--- src/rtl/divider_ctrl_pkg.sv ---
// Shared types, reset constants and helpers for the divider controller.
package divider_ctrl_pkg;

   typedef enum logic [0:0] {
      IDLE = 1'b0,
      RUN  = 1'b1
   } state_t;

   localparam int DEF_DIV   = 1;
   localparam int DEF_TICKS = 0;

   // A divide ratio of zero behaves exactly like a ratio of one.
   function automatic logic [31:0] norm_div(input logic [31:0] d);
      return (d == 32'd0) ? 32'd1 : d;
   endfunction

endpackage

--- src/rtl/divider_controller_mod_n_counter.sv ---
// Modulo-N prescaler: counts 0..limit while enabled and strobes wrap on limit.
module mod_n_counter #(
   parameter int W = 8
) (
   input  logic         clk,
   input  logic         rst,
   input  logic         clr,
   input  logic         en,
   input  logic [W-1:0] limit,
   output logic         wrap
);

   logic [W-1:0] value_r;

   assign wrap = en && (value_r == limit);

   // Prescaler state; clear has priority over counting.
   always_ff @(posedge clk or posedge rst) begin
      if (rst) begin
         value_r <= W'(0);
      end else if (clr) begin
         value_r <= W'(0);
      end else if (en) begin
         if (value_r == limit) begin
            value_r <= W'(0);
         end else begin
            value_r <= value_r + W'(1);
         end
      end else begin
         value_r <= value_r;
      end
   end

endmodule

--- src/rtl/divider_controller.sv ---
// Run/idle sequencer for the divider datapath: config capture, tick, phase and burst counting.
module divider_controller
   import divider_ctrl_pkg::*;
#(
   parameter int DIV_W = 8,
   parameter int CNT_W = 8
) (
   input  logic             clk,
   input  logic             Rst,
   input  logic             cfg_valid,
   output logic             cfg_ready,
   input  logic [DIV_W-1:0] cfg_div,
   input  logic [CNT_W-1:0] cfg_ticks,
   input  logic             start,
   input  logic             stop,
   output logic             busy,
   output logic             tick,
   output logic             done,
   output logic             phase,
   output logic [CNT_W-1:0] count
);

   state_t           state_r;
   logic [DIV_W-1:0] div_r;
   logic [CNT_W-1:0] ticks_r;
   logic             busy_r;
   logic             tick_r;
   logic             done_r;
   logic             phase_r;
   logic [CNT_W-1:0] count_r;

   logic             start_go_s;
   logic             wrap_s;
   logic             final_s;
   logic             tick_go_s;
   logic [CNT_W-1:0] next_count_s;
   logic [DIV_W-1:0] limit_s;

   assign cfg_ready = (state_r == IDLE);
   assign busy      = busy_r;
   assign tick      = tick_r;
   assign done      = done_r;
   assign phase     = phase_r;
   assign count     = count_r;
   assign limit_s   = div_r - DIV_W'(1);

   mod_n_counter #(.W(DIV_W)) u_prescaler (
      .clk   (clk),
      .rst   (Rst),
      .clr   (start_go_s),
      .en    (state_r == RUN),
      .limit (limit_s),
      .wrap  (wrap_s)
   );

   // Start qualification and tick/burst-end decode.
   always_comb begin
      start_go_s   = 1'b0;
      final_s      = 1'b0;
      tick_go_s    = 1'b0;
      next_count_s = count_r + CNT_W'(1);
      if (state_r == IDLE) begin
         start_go_s = start && !stop;
      end else begin
         start_go_s = 1'b0;
      end
      // The final burst tick survives a coincident stop; other ticks do not.
      final_s   = wrap_s && (ticks_r != CNT_W'(0)) && (next_count_s == ticks_r);
      tick_go_s = wrap_s && (!stop || final_s);
   end

   // Controller FSM with its registered outputs and stored configuration.
   always_ff @(posedge clk or posedge Rst) begin
      if (Rst) begin
         state_r <= IDLE;
         div_r   <= DIV_W'(DEF_DIV);
         ticks_r <= CNT_W'(DEF_TICKS);
         busy_r  <= 1'b0;
         tick_r  <= 1'b0;
         done_r  <= 1'b0;
         phase_r <= 1'b0;
         count_r <= CNT_W'(0);
      end else begin
         tick_r <= 1'b0;
         done_r <= 1'b0;
         case (state_r)
            IDLE: begin
               if (cfg_valid) begin
                  div_r   <= DIV_W'(norm_div(32'(cfg_div)));
                  ticks_r <= cfg_ticks;
               end
               if (start_go_s) begin
                  state_r <= RUN;
                  busy_r  <= 1'b1;
                  count_r <= CNT_W'(0);
                  phase_r <= 1'b0;
               end
            end
            RUN: begin
               if (tick_go_s) begin
                  tick_r  <= 1'b1;
                  count_r <= next_count_s;
                  phase_r <= ~phase_r;
               end
               if (final_s) begin
                  done_r  <= 1'b1;
                  state_r <= IDLE;
                  busy_r  <= 1'b0;
               end else if (stop) begin
                  state_r <= IDLE;
                  busy_r  <= 1'b0;
               end
            end
            default: begin
               state_r <= IDLE;
               busy_r  <= 1'b0;
            end
         endcase
      end
   end

endmodule

--- config.mk ---
export PLATFORM = asap7
export DESIGN_NAME = divider_controller
export DESIGN_NICKNAME = d
export VERILOG_FILES = /design/src/rtl/divider_ctrl_pkg.sv /design/src/rtl/divider_controller_mod_n_counter.sv /design/src/rtl/divider_controller.sv
export SDC_FILE = /design/constraint.sdc
export NUM_CORES = 1
export LEC_CHECK = 0
export BUFFER_PORTS_ARGS = -buffer_cell BUFx2_ASAP7_75t_R
export CORE_AREA = 1 1 8.6 8.8
export CORNER = TC
export CTS_BUF_LIST = BUFx8_ASAP7_75t_R
export DETAILED_ROUTE_END_ITERATION = 10
export DIE_AREA = 0 0 9.6 9.8
export PLACE_DENSITY = 0.92
export SLEW_MARGIN = 25
export SYNTH_ARGS = -nofsm -noshare
export SYNTH_HDL_FRONTEND = slang
export SYNTH_SLANG_ARGS = --single-unit
--- constraint.sdc ---
# times in ps, capacitances in fF
create_clock -name clk -period 810 [get_ports clk]
set_input_delay 81 -clock clk [delete_from_list [all_inputs] [get_ports clk]]
set_output_delay 81 -clock clk [all_outputs]
set_load 2 [all_outputs]
-- Word level (Yosys, flattened, before mapping)
Cells that the tools add are included.
- $add $sub $neg: 3
- $mul: 0
- div/mod/pow operators: 0
- magnitude comparators: 0
- eq/ne operators: 5
- shift-type cells: 0
- multiplexer cells: 23
- bitwise logic cells: 2
- reduce and logical (&&, ||, !) cells: 13
- operators with widths (kind ; count):
    8-bit two-way mux ; 6
    8-bit by 1-bit adder with 8-bit output (second input constant) ; 2
    8-bit equality test ; 2
    8-bit one-hot mux with 2 select lines ; 1
    1-bit two-way mux ; 13
    8-bit logical NOT ; 1
    8-bit nonzero test ; 1
    8-bit by 1-bit subtractor with 8-bit output (second input constant) ; 1
    1-bit one-hot mux with 2 select lines ; 3
    2-bit AND reduction ; 3
    1-bit logical AND ; 5
    2-bit by 1-bit != test with 1-bit output (second input constant) ; 2
    3-bit by 2-bit != test with 1-bit output (second input constant) ; 1
    1-bit NOT ; 2
    2-bit nonzero test ; 1
    1-bit logical NOT ; 1
    1-bit logical OR ; 1
- bits in registers: 37
- bits in latches: 0
- bits in writable memories: 0
- bits in read-only memories: 0
- output and inout port bits: 13
- memories: 0

-- Logic depth before layout (Yosys ltp)
Gate-level depths: netlist of the first run.
- word-level depth: 9
- depth in mapped cells: 9
- depth with buffers taken out: 7

-- Modules after synthesis
From an unflattened synthesis of the first run, not the netlist that was laid out.
- cells, all modules: 225
- area, all modules: 34.015 µm²
- by module, submodules not included (module ; instances ; cells an instance ; area an instance (µm²)):
    divider_controller ; 1 ; 177 ; 25.923
    mod_n_counter ; 1 ; 48 ; 8.092

-- Worst setup path after synthesis of the first run
No wires, ideal clock.
- kind: flip-flop to flip-flop
- start: reg count_r[0], in the netlist count[0]
- end: reg count_r[3], in the netlist count[3]
- setup time: 22.8 ps
- arrival: 332.7 ps
- required time: 787.2 ps
- slack: 454.5 ps
- cell stages (with the launch flop): 10
- clock period less this slack: 355.5 ps
- cell sequence: DFFASRHQNx1 -> BUFx6f -> OR5x1 -> OR3x1 -> XNOR2x1 -> AND4x2 -> AO22x2 -> BUFx6f -> AOI22x1 -> AO32x1
- longest elaborated chain between the ends: 7
- ends and longest elaborated chain (item ; RTL line ; source):
    start, declared ; divider_controller.sv:30 ; logic [CNT_W-1:0] count_r;
    start signal, assigned ; divider_controller.sv:102 ; count_r <= next_count_s;
    8-bit by 1-bit adder with 8-bit output (*) ; divider_controller.sv:61 ; next_count_s = count_r + CNT_W'(1);
    8-bit equality test ; divider_controller.sv:68 ; final_s = wrap_s && (ticks_r != CNT_W'(0)) && (next_count_s == ticks_r);
    1-bit logical AND ; divider_controller.sv:68 ;
    1-bit logical OR ; divider_controller.sv:69 ; tick_go_s = wrap_s && (!stop || final_s);
    1-bit logical AND ; divider_controller.sv:69 ;
    2-bit by 1-bit != test with 1-bit output (no source line) ; -- ;
    2-bit AND reduction (no source line) ; -- ;
Every way passes the cells marked *; elsewhere a longest branch is shown, timed or not. The select of a mux whose other input is x is not followed.
A chain may end at the register's enable or synchronous reset.

-- Final worst setup path of the first run
- start: reg div_r[1]
- end: reg u_prescaler.value_r[6]
- longest elaborated chain between the ends: 5
- ends and longest elaborated chain (item ; RTL line ; source):
    start, declared ; divider_controller.sv:24 ; logic [DIV_W-1:0] div_r;
    start signal, assigned ; divider_controller.sv:76 ; div_r <= DIV_W'(DEF_DIV);
    start signal, assigned ; divider_controller.sv:89 ; div_r <= DIV_W'(norm_div(32'(cfg_div)));
    8-bit by 1-bit subtractor with 8-bit output ; divider_controller.sv:45 ; assign limit_s = div_r - DIV_W'(1);
    8-bit equality test ; divider_controller_mod_n_counter.sv:24 ; if (value_r == limit) begin
    8-bit two-way mux ; divider_controller_mod_n_counter.sv:24 ;
    8-bit two-way mux ; divider_controller_mod_n_counter.sv:23 ; end else if (en) begin
    8-bit two-way mux ; divider_controller_mod_n_counter.sv:21 ; end else if (clr) begin
    end signal, assigned ; divider_controller_mod_n_counter.sv:27 ; value_r <= value_r + W'(1);
    end signal, assigned ; divider_controller_mod_n_counter.sv:30 ; value_r <= value_r;
    end, declared ; divider_controller_mod_n_counter.sv:13 ; logic [W-1:0] value_r;
No other way between the ends. The select of a mux whose other input is x is not followed.

==> flow_summary.ini, run 1 <==
[global_routing]
grt-ovfl-total = 0
grt_pass1_wl_um = 1030
grt_max_degree = 38
grt_pass1_vias = 2214
grt_util_m4_pct = 2.24
top_usage_layer = M2
grt_use_m3_pct = 16.6
track_usage_pct = 8.50
use_m2_pct = 20.3

[status]
status = finished clean

[cts]
cts-root-buf = BUFx8
clock_path_buffers = 2
cts_setup_buffers = 0
numClockSinks = 37
cts.htree.levels = 2
clk_latency_ps = 47
hold_buffers = 0
cts_tree = done
ctsResizeCount = 0
numCtsBuffers = 5
clk_pin_slew_ps = 16

[worst_hold_path]
hold_end = ticks_r[0]
min-delay-start = cfg_ticks[0]
hp-class = input port to flip-flop
min_path_cells = 2

[worst_setup_path]
crit_family = simple AND/OR/NAND/NOR gates
required_ps = 840
critPathArrivalTime_ps = 419
path_depth = 7
crit_path_max_incr_delay_ps = 74
r2r_start = div_r[1]
worst-path-buf-inv = 0
path_cells = AND4x1 > AOI211x1 > OR4x1 > OA211x2 > NOR2x1 > AND4x1 > AO21x1
cp-start-kind = flip-flop
path_common_cell = AND4x1
cp-end-kind = flip-flop
critPathKind = flip-flop to flip-flop
r2r-end = u_prescaler.value_r[6]
cp_max_fo = 13
r2r_cells = 7
rrSetupSlack_ps = 421
cp_slowest_cell = DFFASRHQNx1

[timing]
slew_violations = 0
clock_skew_ps = 2.12
max_clock_freq_mhz = 2570
worst_slew_pin_slew_ps = 114
finalSetupTns_ps = 0
setup_violations = 0
fin_ws_ps = 421
fin_crit_sh_pct = 48.0
post-route-min-period_ps = 389
rsz0062_at_grt = false
hold_viol = 0
max-slew-margin-rel_pct = 64.4

[detailed_routing]
drt_wl_total_um = 608
postRouteAntennaNets = 0
route.detailed.drc = 0
drt_first_pass_iters = 4
via_per_inst = 6.56
vias = 2395
drt_iter0_markers = 15
wl_per_cell_um = 1.67

[placed_design]
hpwl_um = 453
gp_congestion = 0.544
dp_slack_ps = 428
port_buffers = 33

[cells_and_area]
area_growth_syn_to_layout_pct = 19.2
layout.nets = 329
n_antenna_cell = 0
fillCellCount = 312
drive_gt1_share_pct = 33.7

[logic_synthesis]
synthTopCellsByArea = DFFASRHQNx1 (42%), AO21x1 (5.5%), XNOR2x2 (5.3%)
async_flop_share_pct = 100
ys_warn_count = 1
yosys-top-cells-count = DFFASRHQNx1 (37), INVx1 (32), AO21x1 (21)
ys_ff_latch = 37
synth_seq_area_share_pct = 41.8
syn_inst = 239
synthesis.area_um2 = 33.6
synthDistinctLibCells = 34
yosysTopAreaCell = DFFASRHQNx1
synth_top_area_share_pct = 41.8
yosysMostFrequentCell = DFFASRHQNx1
avgSynthCellArea_um2 = 0.141
ys.flop_type = DFFASRHQNx1

[floorplanning]
chipHeight_um = 9.80
die-area_um2 = 94.1
core_um2 = 57.2
io_pins = 34
start_util_pct = 58.8
die_x_um = 9.60
rows = 28

[power_and_ir_drop]
power.density_nw_per_um2 = 3210
power_leakage_nw = 28.3
ir_worst_vdd_mv = 0.815

[job]
maxCapViolCount = 0
per-stage QoR:
step / util [%] / area (um2) / std cells / hold WS (ps) / power, W
floorplan: - / 35.2 / 275 / 63.9 / 0.0000758
global placement: 67.1 / 38.3 / 354 / 67.2 / 0.0000794
detailed placement: 67.8 / 38.8 / 357 / 69.3 / 0.0000809
CTS: 70.1 / 40.1 / 365 / 56.1 / 0.000129
global route: 70.1 / 40.1 / 365 / 54.9 / 0.000132
finish: 70.1 / 40.1 / 365 / 55.5 / 0.000129
cell families (layout without fill, tap and decap cells):
family	after synthesis	in the layout	synth area share, %
AOI/OAI and AO/OA	62	62	20.2
xor gates and xnor gates	19	19	9.16
buffers and inverters	43	77	7.03
DFF	37	37	41.8
other	1	37	0.130
and+or+nand+nor	77	77	21.7
routing by layer:
| metal | wire length (um) | vias to the layer above | part of all wire [%] |
|---|---|---|---|
| M1 | - | 910 | - |
| M2 | 229 | 1308 | 38 |
| M3 | 304 | 159 | 50 |
| M4 | 57 | 18 | 9.4 |
| M5 | 16 | 0 | 2.6 |
| M6 | 0 | 0 | 0 |
| M7 | 0 | - | 0 |
where the power goes:
part | total, W | internal, W | switching [W]
combinational | 0.0000294 | 0.0000160 | 0.0000134
clock | 0.0000482 | 0.0000295 | 0.0000187
sequential | 0.0000510 | 0.0000445 | 0.00000645
registers in the layout, indices dropped and copies added, names as in the netlist:
signal and count:
u_prescaler.value_r 8, busy 1, done 1, phase 1, state_r 1, ticks_r 8
div_r 8, tick 1, count 8
cell type report:
class / count / area, um2 / share of cell area, %
multi-input cells: 158 / 17.2 / 42.8
well taps: 56 / 1.63 / 4.08
tie cells: 37 / 1.62 / 4.04
repair buffers: 37 / 2.93 / 7.32
inverters: 32 / 1.40 / 3.49
clock buffers: 7 / 1.22 / 3.06
clock inverters: 1 / 0.0583 / 0.146
flip-flops and latches: 37 / 14.0 / 35.0
layout by cell type (no fill, tap or decap), types with 6 or more instances in the layout:
cell and instances:
BUFx8 7, XNOR2x2 11, AO21x1 21, BUFx2 33, AND3x1 10, AND4x1 6, OA21x2 15, NAND2x1 19
AND2x2 11, TIEHIx1 37, NOR2x1 11, INVx1 32, XOR2x2 6, DFFASRHQNx1 37, OA211x2 9
how the worst max path moves through the flow:
stage,slack [ps],endpoint,start
after global routing,406,u_prescaler.value_r[6],div_r[1]
after detailed placement,428,u_prescaler.value_r[6],div_r[1]
final,421,u_prescaler.value_r[6],div_r[1]
after floorplan,455,count[3],count[0]
after global placement,437,count[3],count[2]
after CTS,425,u_prescaler.value_r[6],div_r[1]
No activity file was read; power rests on OpenSTA's default activity.
==> run 2, diff against run 1 <==
--- a/config.mk
+++ b/config.mk
@@ -6,12 +6,12 @@
 export NUM_CORES = 1
 export LEC_CHECK = 0
 export BUFFER_PORTS_ARGS = -buffer_cell BUFx2_ASAP7_75t_R
-export CORE_AREA = 1 1 8.6 8.8
+export CORE_AREA = 1 1 9 9.2
 export CORNER = TC
 export CTS_BUF_LIST = BUFx8_ASAP7_75t_R
 export DETAILED_ROUTE_END_ITERATION = 10
-export DIE_AREA = 0 0 9.6 9.8
-export PLACE_DENSITY = 0.92
+export DIE_AREA = 0 0 10 10.2
+export PLACE_DENSITY = 0.89
 export SLEW_MARGIN = 25
 export SYNTH_ARGS = -nofsm -noshare
 export SYNTH_HDL_FRONTEND = slang
==> constraint.sdc (replaced) <==
# times in ps, capacitances in fF
create_clock -name clk -period 330 [get_ports clk]
set_input_delay 33 -clock clk [delete_from_list [all_inputs] [get_ports clk]]
set_output_delay 33 -clock clk [all_outputs]
set_load 2 [all_outputs]
==> flow_summary.ini, run 2 (synthesized netlist as in run 1, its figures left out) <==
[timing]
rsz0062_at_grt = true
clock_skew_ps = 2.89
setup_violations = 4
fin_ws_ps = -3.60
slew_violations = 0
fin_crit_sh_pct = 101
worst_slew_pin_slew_ps = 90.4
hold_viol = 0
max-slew-margin-rel_pct = 71.7
max_clock_freq_mhz = 3000
post-route-min-period_ps = 334

[worst_setup_path]
rrSetupSlack_ps = -4
required_ps = 359
cp-start-kind = flip-flop
critPathKind = flip-flop to flip-flop
endpoint = count[3]
r2r_cells = 8
cp-end-kind = flip-flop
r2r-end = count[3]
r2r_start = count[2]
crit_start = count[2]
cp_max_fo = 9
critPathArrivalTime_ps = 363

[global_routing]
grt_pass1_vias = 2248
grt_pass1_wl_um = 988
grt_max_degree = 32
grt-ovfl-total = 0
track_usage_pct = 7.48

[cells_and_area]
layout_common_cells = DFFASRHQNx1 (37), TIEHIx1 (37), INVx1 (33), BUFx2 (33), BUFx3 (27)
drive_gt1_share_pct = 39.4
multi_input_area_um2 = 17.3
ff_latch_area_um2 = 14.0
fin_util_pct = 66.1
fillCellCount = 309
n_antenna_cell = 0
layout.nets = 356
area_growth_syn_to_layout_pct = 26.6

[cts]
cts-root-buf = BUFx8
numCtsBuffers = 5
numClockSinks = 37
hold_buffers = 0
clk_latency_ps = 47
clk_pin_slew_ps = 15
cts_tree = done
clock_path_buffers = 2
cts.htree.levels = 2

[floorplanning]
die-area_um2 = 102
rows = 30
chipHeight_um = 10.2
core_um2 = 64.3
die_x_um = 10
io_pins = 34
start_util_pct = 52.2

[worst_hold_path]
hp-class = input port to async pin

[detailed_routing]
via_per_inst = 6.30
drt_first_pass_iters = 2
drt_wl_total_um = 591
postRouteAntennaNets = 0
drt_iter0_markers = 66
vias = 2488
wl_per_cell_um = 1.50
route.detailed.drc = 0

[status]
status = complete, but fails checks
violations = setup timing

[placed_design]
port_buffers = 33
hpwl_um = 463
dp_slack_ps = -4.81
gp_congestion = 0.541

[job]
maxCapViolCount = 0

[power_and_ir_drop]
power_leakage_nw = 33.4
power.density_nw_per_um2 = 7200
ir_worst_vdd_mv = 2.37
[run 2: cell types whose count changed in the layout (fill, tap and decap cells not counted)]
cell    previous run  this run
AND4x2             1         2
BUFx3              1        27
AND4x1             6         5
NOR2x1            11         9
INVx1             32        33
BUFx6f             3         4
INVx2              1         0
BUFx8              7         6
NOR2x2             0         2
[run 2: worst min path at each step]
stage / startpoint / end / slack [ps] / cells after the start
after floorplan: cfg_div[2] / div_r[2] / 44 / 1
after global placement: Rst / div_r[1] / 53 / 2
after detailed placement: Rst / div_r[7] / 53 / 2
after CTS: Rst / div_r[7] / 1 / 2
after global routing: Rst / div_r[7] / 3 / 2
final: Rst / div_r[7] / 1 / 2
[run 2: metal layers]
layer	GRT usage, %	wire length [um]	vias up
M7	0	0	-
M6	0	0	0
M5	2.06	20	0
M4	2.36	66	22
M3	15.0	287	155
M2	17.0	216	1347
M1	-	-	964
[run 2: repair_timing]
item	in CTS	in global routing
pin swaps	4	10
endpoints found under the setup margin	8	9
gates resized for setup	3	0
setup buffers	1	4
[run 2: final cells by class]
cell class / count / share of cell area [%]
Clock buffer: 6 / 2.47
Clock inverter: 1 / 0.103
Inverter: 32 / 3.29
Multi-Input combinational cell: 158 / 40.7
Sequential cell: 37 / 33.0
Tap cell: 60 / 4.11
Tie cell: 37 / 3.81
Timing Repair Buffer: 64 / 12.6
[run 2: worst max-delay path, cell delays in order (launching register included)]
cell         delay, ps
DFFASRHQNx1         63
BUFx3               28
XOR2x2              34
XNOR2x2             34
OA211x2             35
AND4x2              19
AO22x2              31
AOI22x1             36
AO32x1              33
[run 2: power breakdown]
group	internal (W)	switching [W]	total, W
clock	0.0000622	0.0000419	0.000104
combinational	0.0000436	0.0000372	0.0000808
sequential	0.000109	0.0000120	0.000121
[run 2: metrics by stage]
step	total power (W)	setup TNS (ps)	hold WS [ps]	instances	instance area [um2]
finish	0.000306	-10.0	1.11	395	42.5
global route	0.000315	-45.0	3.17	395	42.5
CTS	0.000306	-1.14	1.45	391	42.2
detailed placement	0.000202	-10.2	53.0	383	40.9
global placement	0.000200	0	52.6	383	40.9
floorplan	0.000186	-122	43.7	275	35.2
==> run 3, diff against run 2 <==
--- a/config.mk
+++ b/config.mk
@@ -6,12 +6,14 @@
 export NUM_CORES = 1
 export LEC_CHECK = 0
 export BUFFER_PORTS_ARGS = -buffer_cell BUFx2_ASAP7_75t_R
-export CORE_AREA = 1 1 9 9.2
+export CELL_PAD_IN_SITES_DETAIL_PLACEMENT = 1
+export CELL_PAD_IN_SITES_GLOBAL_PLACEMENT = 1
+export CORE_AREA = 1 1 10 10.2
 export CORNER = TC
 export CTS_BUF_LIST = BUFx8_ASAP7_75t_R
 export DETAILED_ROUTE_END_ITERATION = 10
-export DIE_AREA = 0 0 10 10.2
-export PLACE_DENSITY = 0.89
+export DIE_AREA = 0 0 11 11.2
+export PLACE_DENSITY = 0.87
 export SLEW_MARGIN = 25
 export SYNTH_ARGS = -nofsm -noshare
 export SYNTH_HDL_FRONTEND = slang
==> flow_summary.ini, run 3 (synthesized netlist as in run 1, its figures left out) <==
[status]
status = complete, but fails checks
violations = setup timing

[timing]
worst_slew_pin_slew_ps = 145
setup_violations = 6
max-slew-margin-rel_pct = 54.8
max_clock_freq_mhz = 2960
rsz0062_at_grt = true
post-route-min-period_ps = 338
clock_skew_ps = 2.68
slew_violations = 0
hold_viol = 0
fin_ws_ps = -7.86
fin_crit_sh_pct = 102
timing.hold.ws_ps = 6.77

[cells_and_area]
layout.nets = 362
ff_latch_area_um2 = 14.0
layout_common_cells = DFFASRHQNx1 (37), TIEHIx1 (37), BUFx2 (33)
multi_input_area_um2 = 17.3
instances_no_fill = 408
drive_gt1_share_pct = 40.1
n_antenna_cell = 0
fillCellCount = 553
area_growth_syn_to_layout_pct = 29.2

[cts]
hold_buffers = 0
cts_tree = done
cts.htree.levels = 2
numCtsBuffers = 5
numClockSinks = 37
clk_latency_ps = 48
clock_path_buffers = 2
clk_pin_slew_ps = 17
cts-root-buf = BUFx8

[job]
maxCapViolCount = 0

[power_and_ir_drop]
ir_worst_vdd_mv = 3.05
power.density_nw_per_um2 = 7330
power_leakage_nw = 34.6

[detailed_routing]
vias = 2545
wl_per_cell_um = 1.74
drt_iter0_markers = 37
postRouteAntennaNets = 0
drt_wl_total_um = 709
drt_first_pass_iters = 4
route.detailed.drc = 0
via_per_inst = 6.24

[floorplanning]
die_x_um = 11
die-area_um2 = 123
core_um2 = 79.9
chipHeight_um = 11.2
rows = 33
start_util_pct = 42.1
io_pins = 34

[global_routing]
grt-ovfl-total = 0
track_usage_pct = 7.01
grt_pass1_wl_um = 1120
grt_pass1_vias = 2404
grt_max_degree = 32

[worst_setup_path]
cp-end-kind = flip-flop
cp_max_fo = 5
cp-start-kind = flip-flop
rrSetupSlack_ps = -8
required_ps = 373
crit_start = count[2]
critPathArrivalTime_ps = 381
r2r_start = count[2]
critPathKind = flip-flop to flip-flop

[placed_design]
dp_slack_ps = -5.26
hpwl_um = 534
port_buffers = 33
placedCellCount = 393
gp_congestion = 0.563

[worst_hold_path]
hp-class = input port to flip-flop
min-delay-start = cfg_ticks[4]
-- run 3: cell count changes in the layout (fill, tap and decap cells not counted), sizes merged --
cell / before / now
BUF: 70 / 75
INV: 33 / 34
AOI22: 1 / 2
-- run 3: what timing repair did --
item	in CTS	in global routing
gates cloned	0	1
pin swaps	3	7
resized for setup	2	0
setup endpoints to repair	10	10
setup buffers	2	4
endpoints found under the hold margin	0	0
-- run 3: final cells by class --
| type | count | share of cell area (%) |
|---|---|---|
| Multi-Input combinational cell | 159 | 39.9 |
| Sequential cell | 37 | 32.3 |
| Timing Repair Buffer | 69 | 13.6 |
| Tap cell | 66 | 4.43 |
| Tie cell | 37 | 3.73 |
| Inverter | 32 | 3.22 |
| Clock buffer | 6 | 2.42 |
| Clock inverter | 2 | 0.369 |
-- run 3: power breakdown --
| group | total [W] | internal [W] | switching, W |
|---|---|---|---|
| clock network | 0.000113 | 0.0000643 | 0.0000485 |
| logic | 0.0000830 | 0.0000446 | 0.0000384 |
| registers | 0.000122 | 0.000109 | 0.0000130 |
| total | 0.000318 | 0.000218 | 0.0000999 |
-- run 3: metal layers --
metal,share of wire (%),routed length [um],vias to the layer above,global-route usage (%)
M3,48,339,133,13.7
M2,42,297,1420,16.8
M4,8.2,58,13,1.82
M1,-,-,979,-
M7,0,0,-,0
M6,0,0,0,0
M5,1.8,13,0,1.82
-- run 3: metrics by stage --
| step | TNS (ps) | power [W] | util, % | cell area (um2) |
|---|---|---|---|---|
| after floorplan | -122 | 0.000186 | - | 35.2 |
| after global placement | -0.420 | 0.000202 | 51.8 | 41.4 |
| after detailed placement | -15.8 | 0.000204 | 51.8 | 41.4 |
| after CTS | -9.39 | 0.000317 | 53.7 | 42.9 |
| after global routing | -92.6 | 0.000327 | 54.3 | 43.4 |
| final | -40.2 | 0.000318 | 54.3 | 43.4 |
-- run 3: worst max-delay path, cell delays in order (launching register included) --
cell and delay [ps]:
DFFASRHQNx1 65, BUFx3 29, XOR2x2 34, XNOR2x2 34, OA211x2 34, AND4x2 20
AO22x2 35, BUFx6f 22, OA211x2 34, AO21x1 24
-- run 3: path summary, 6_finish.rpt --
| kind | cells after the start | endpoint |
|---|---|---|
| max | 9 | count[1] |
| min | 2 | ticks_r[4] |
| max reg2reg | 9 | count[1] |
| min reg2reg | 2 | busy |
| max in group asynchronous | 3 | div_r[0] |
| min in group asynchronous | 2 | ticks_r[6] |
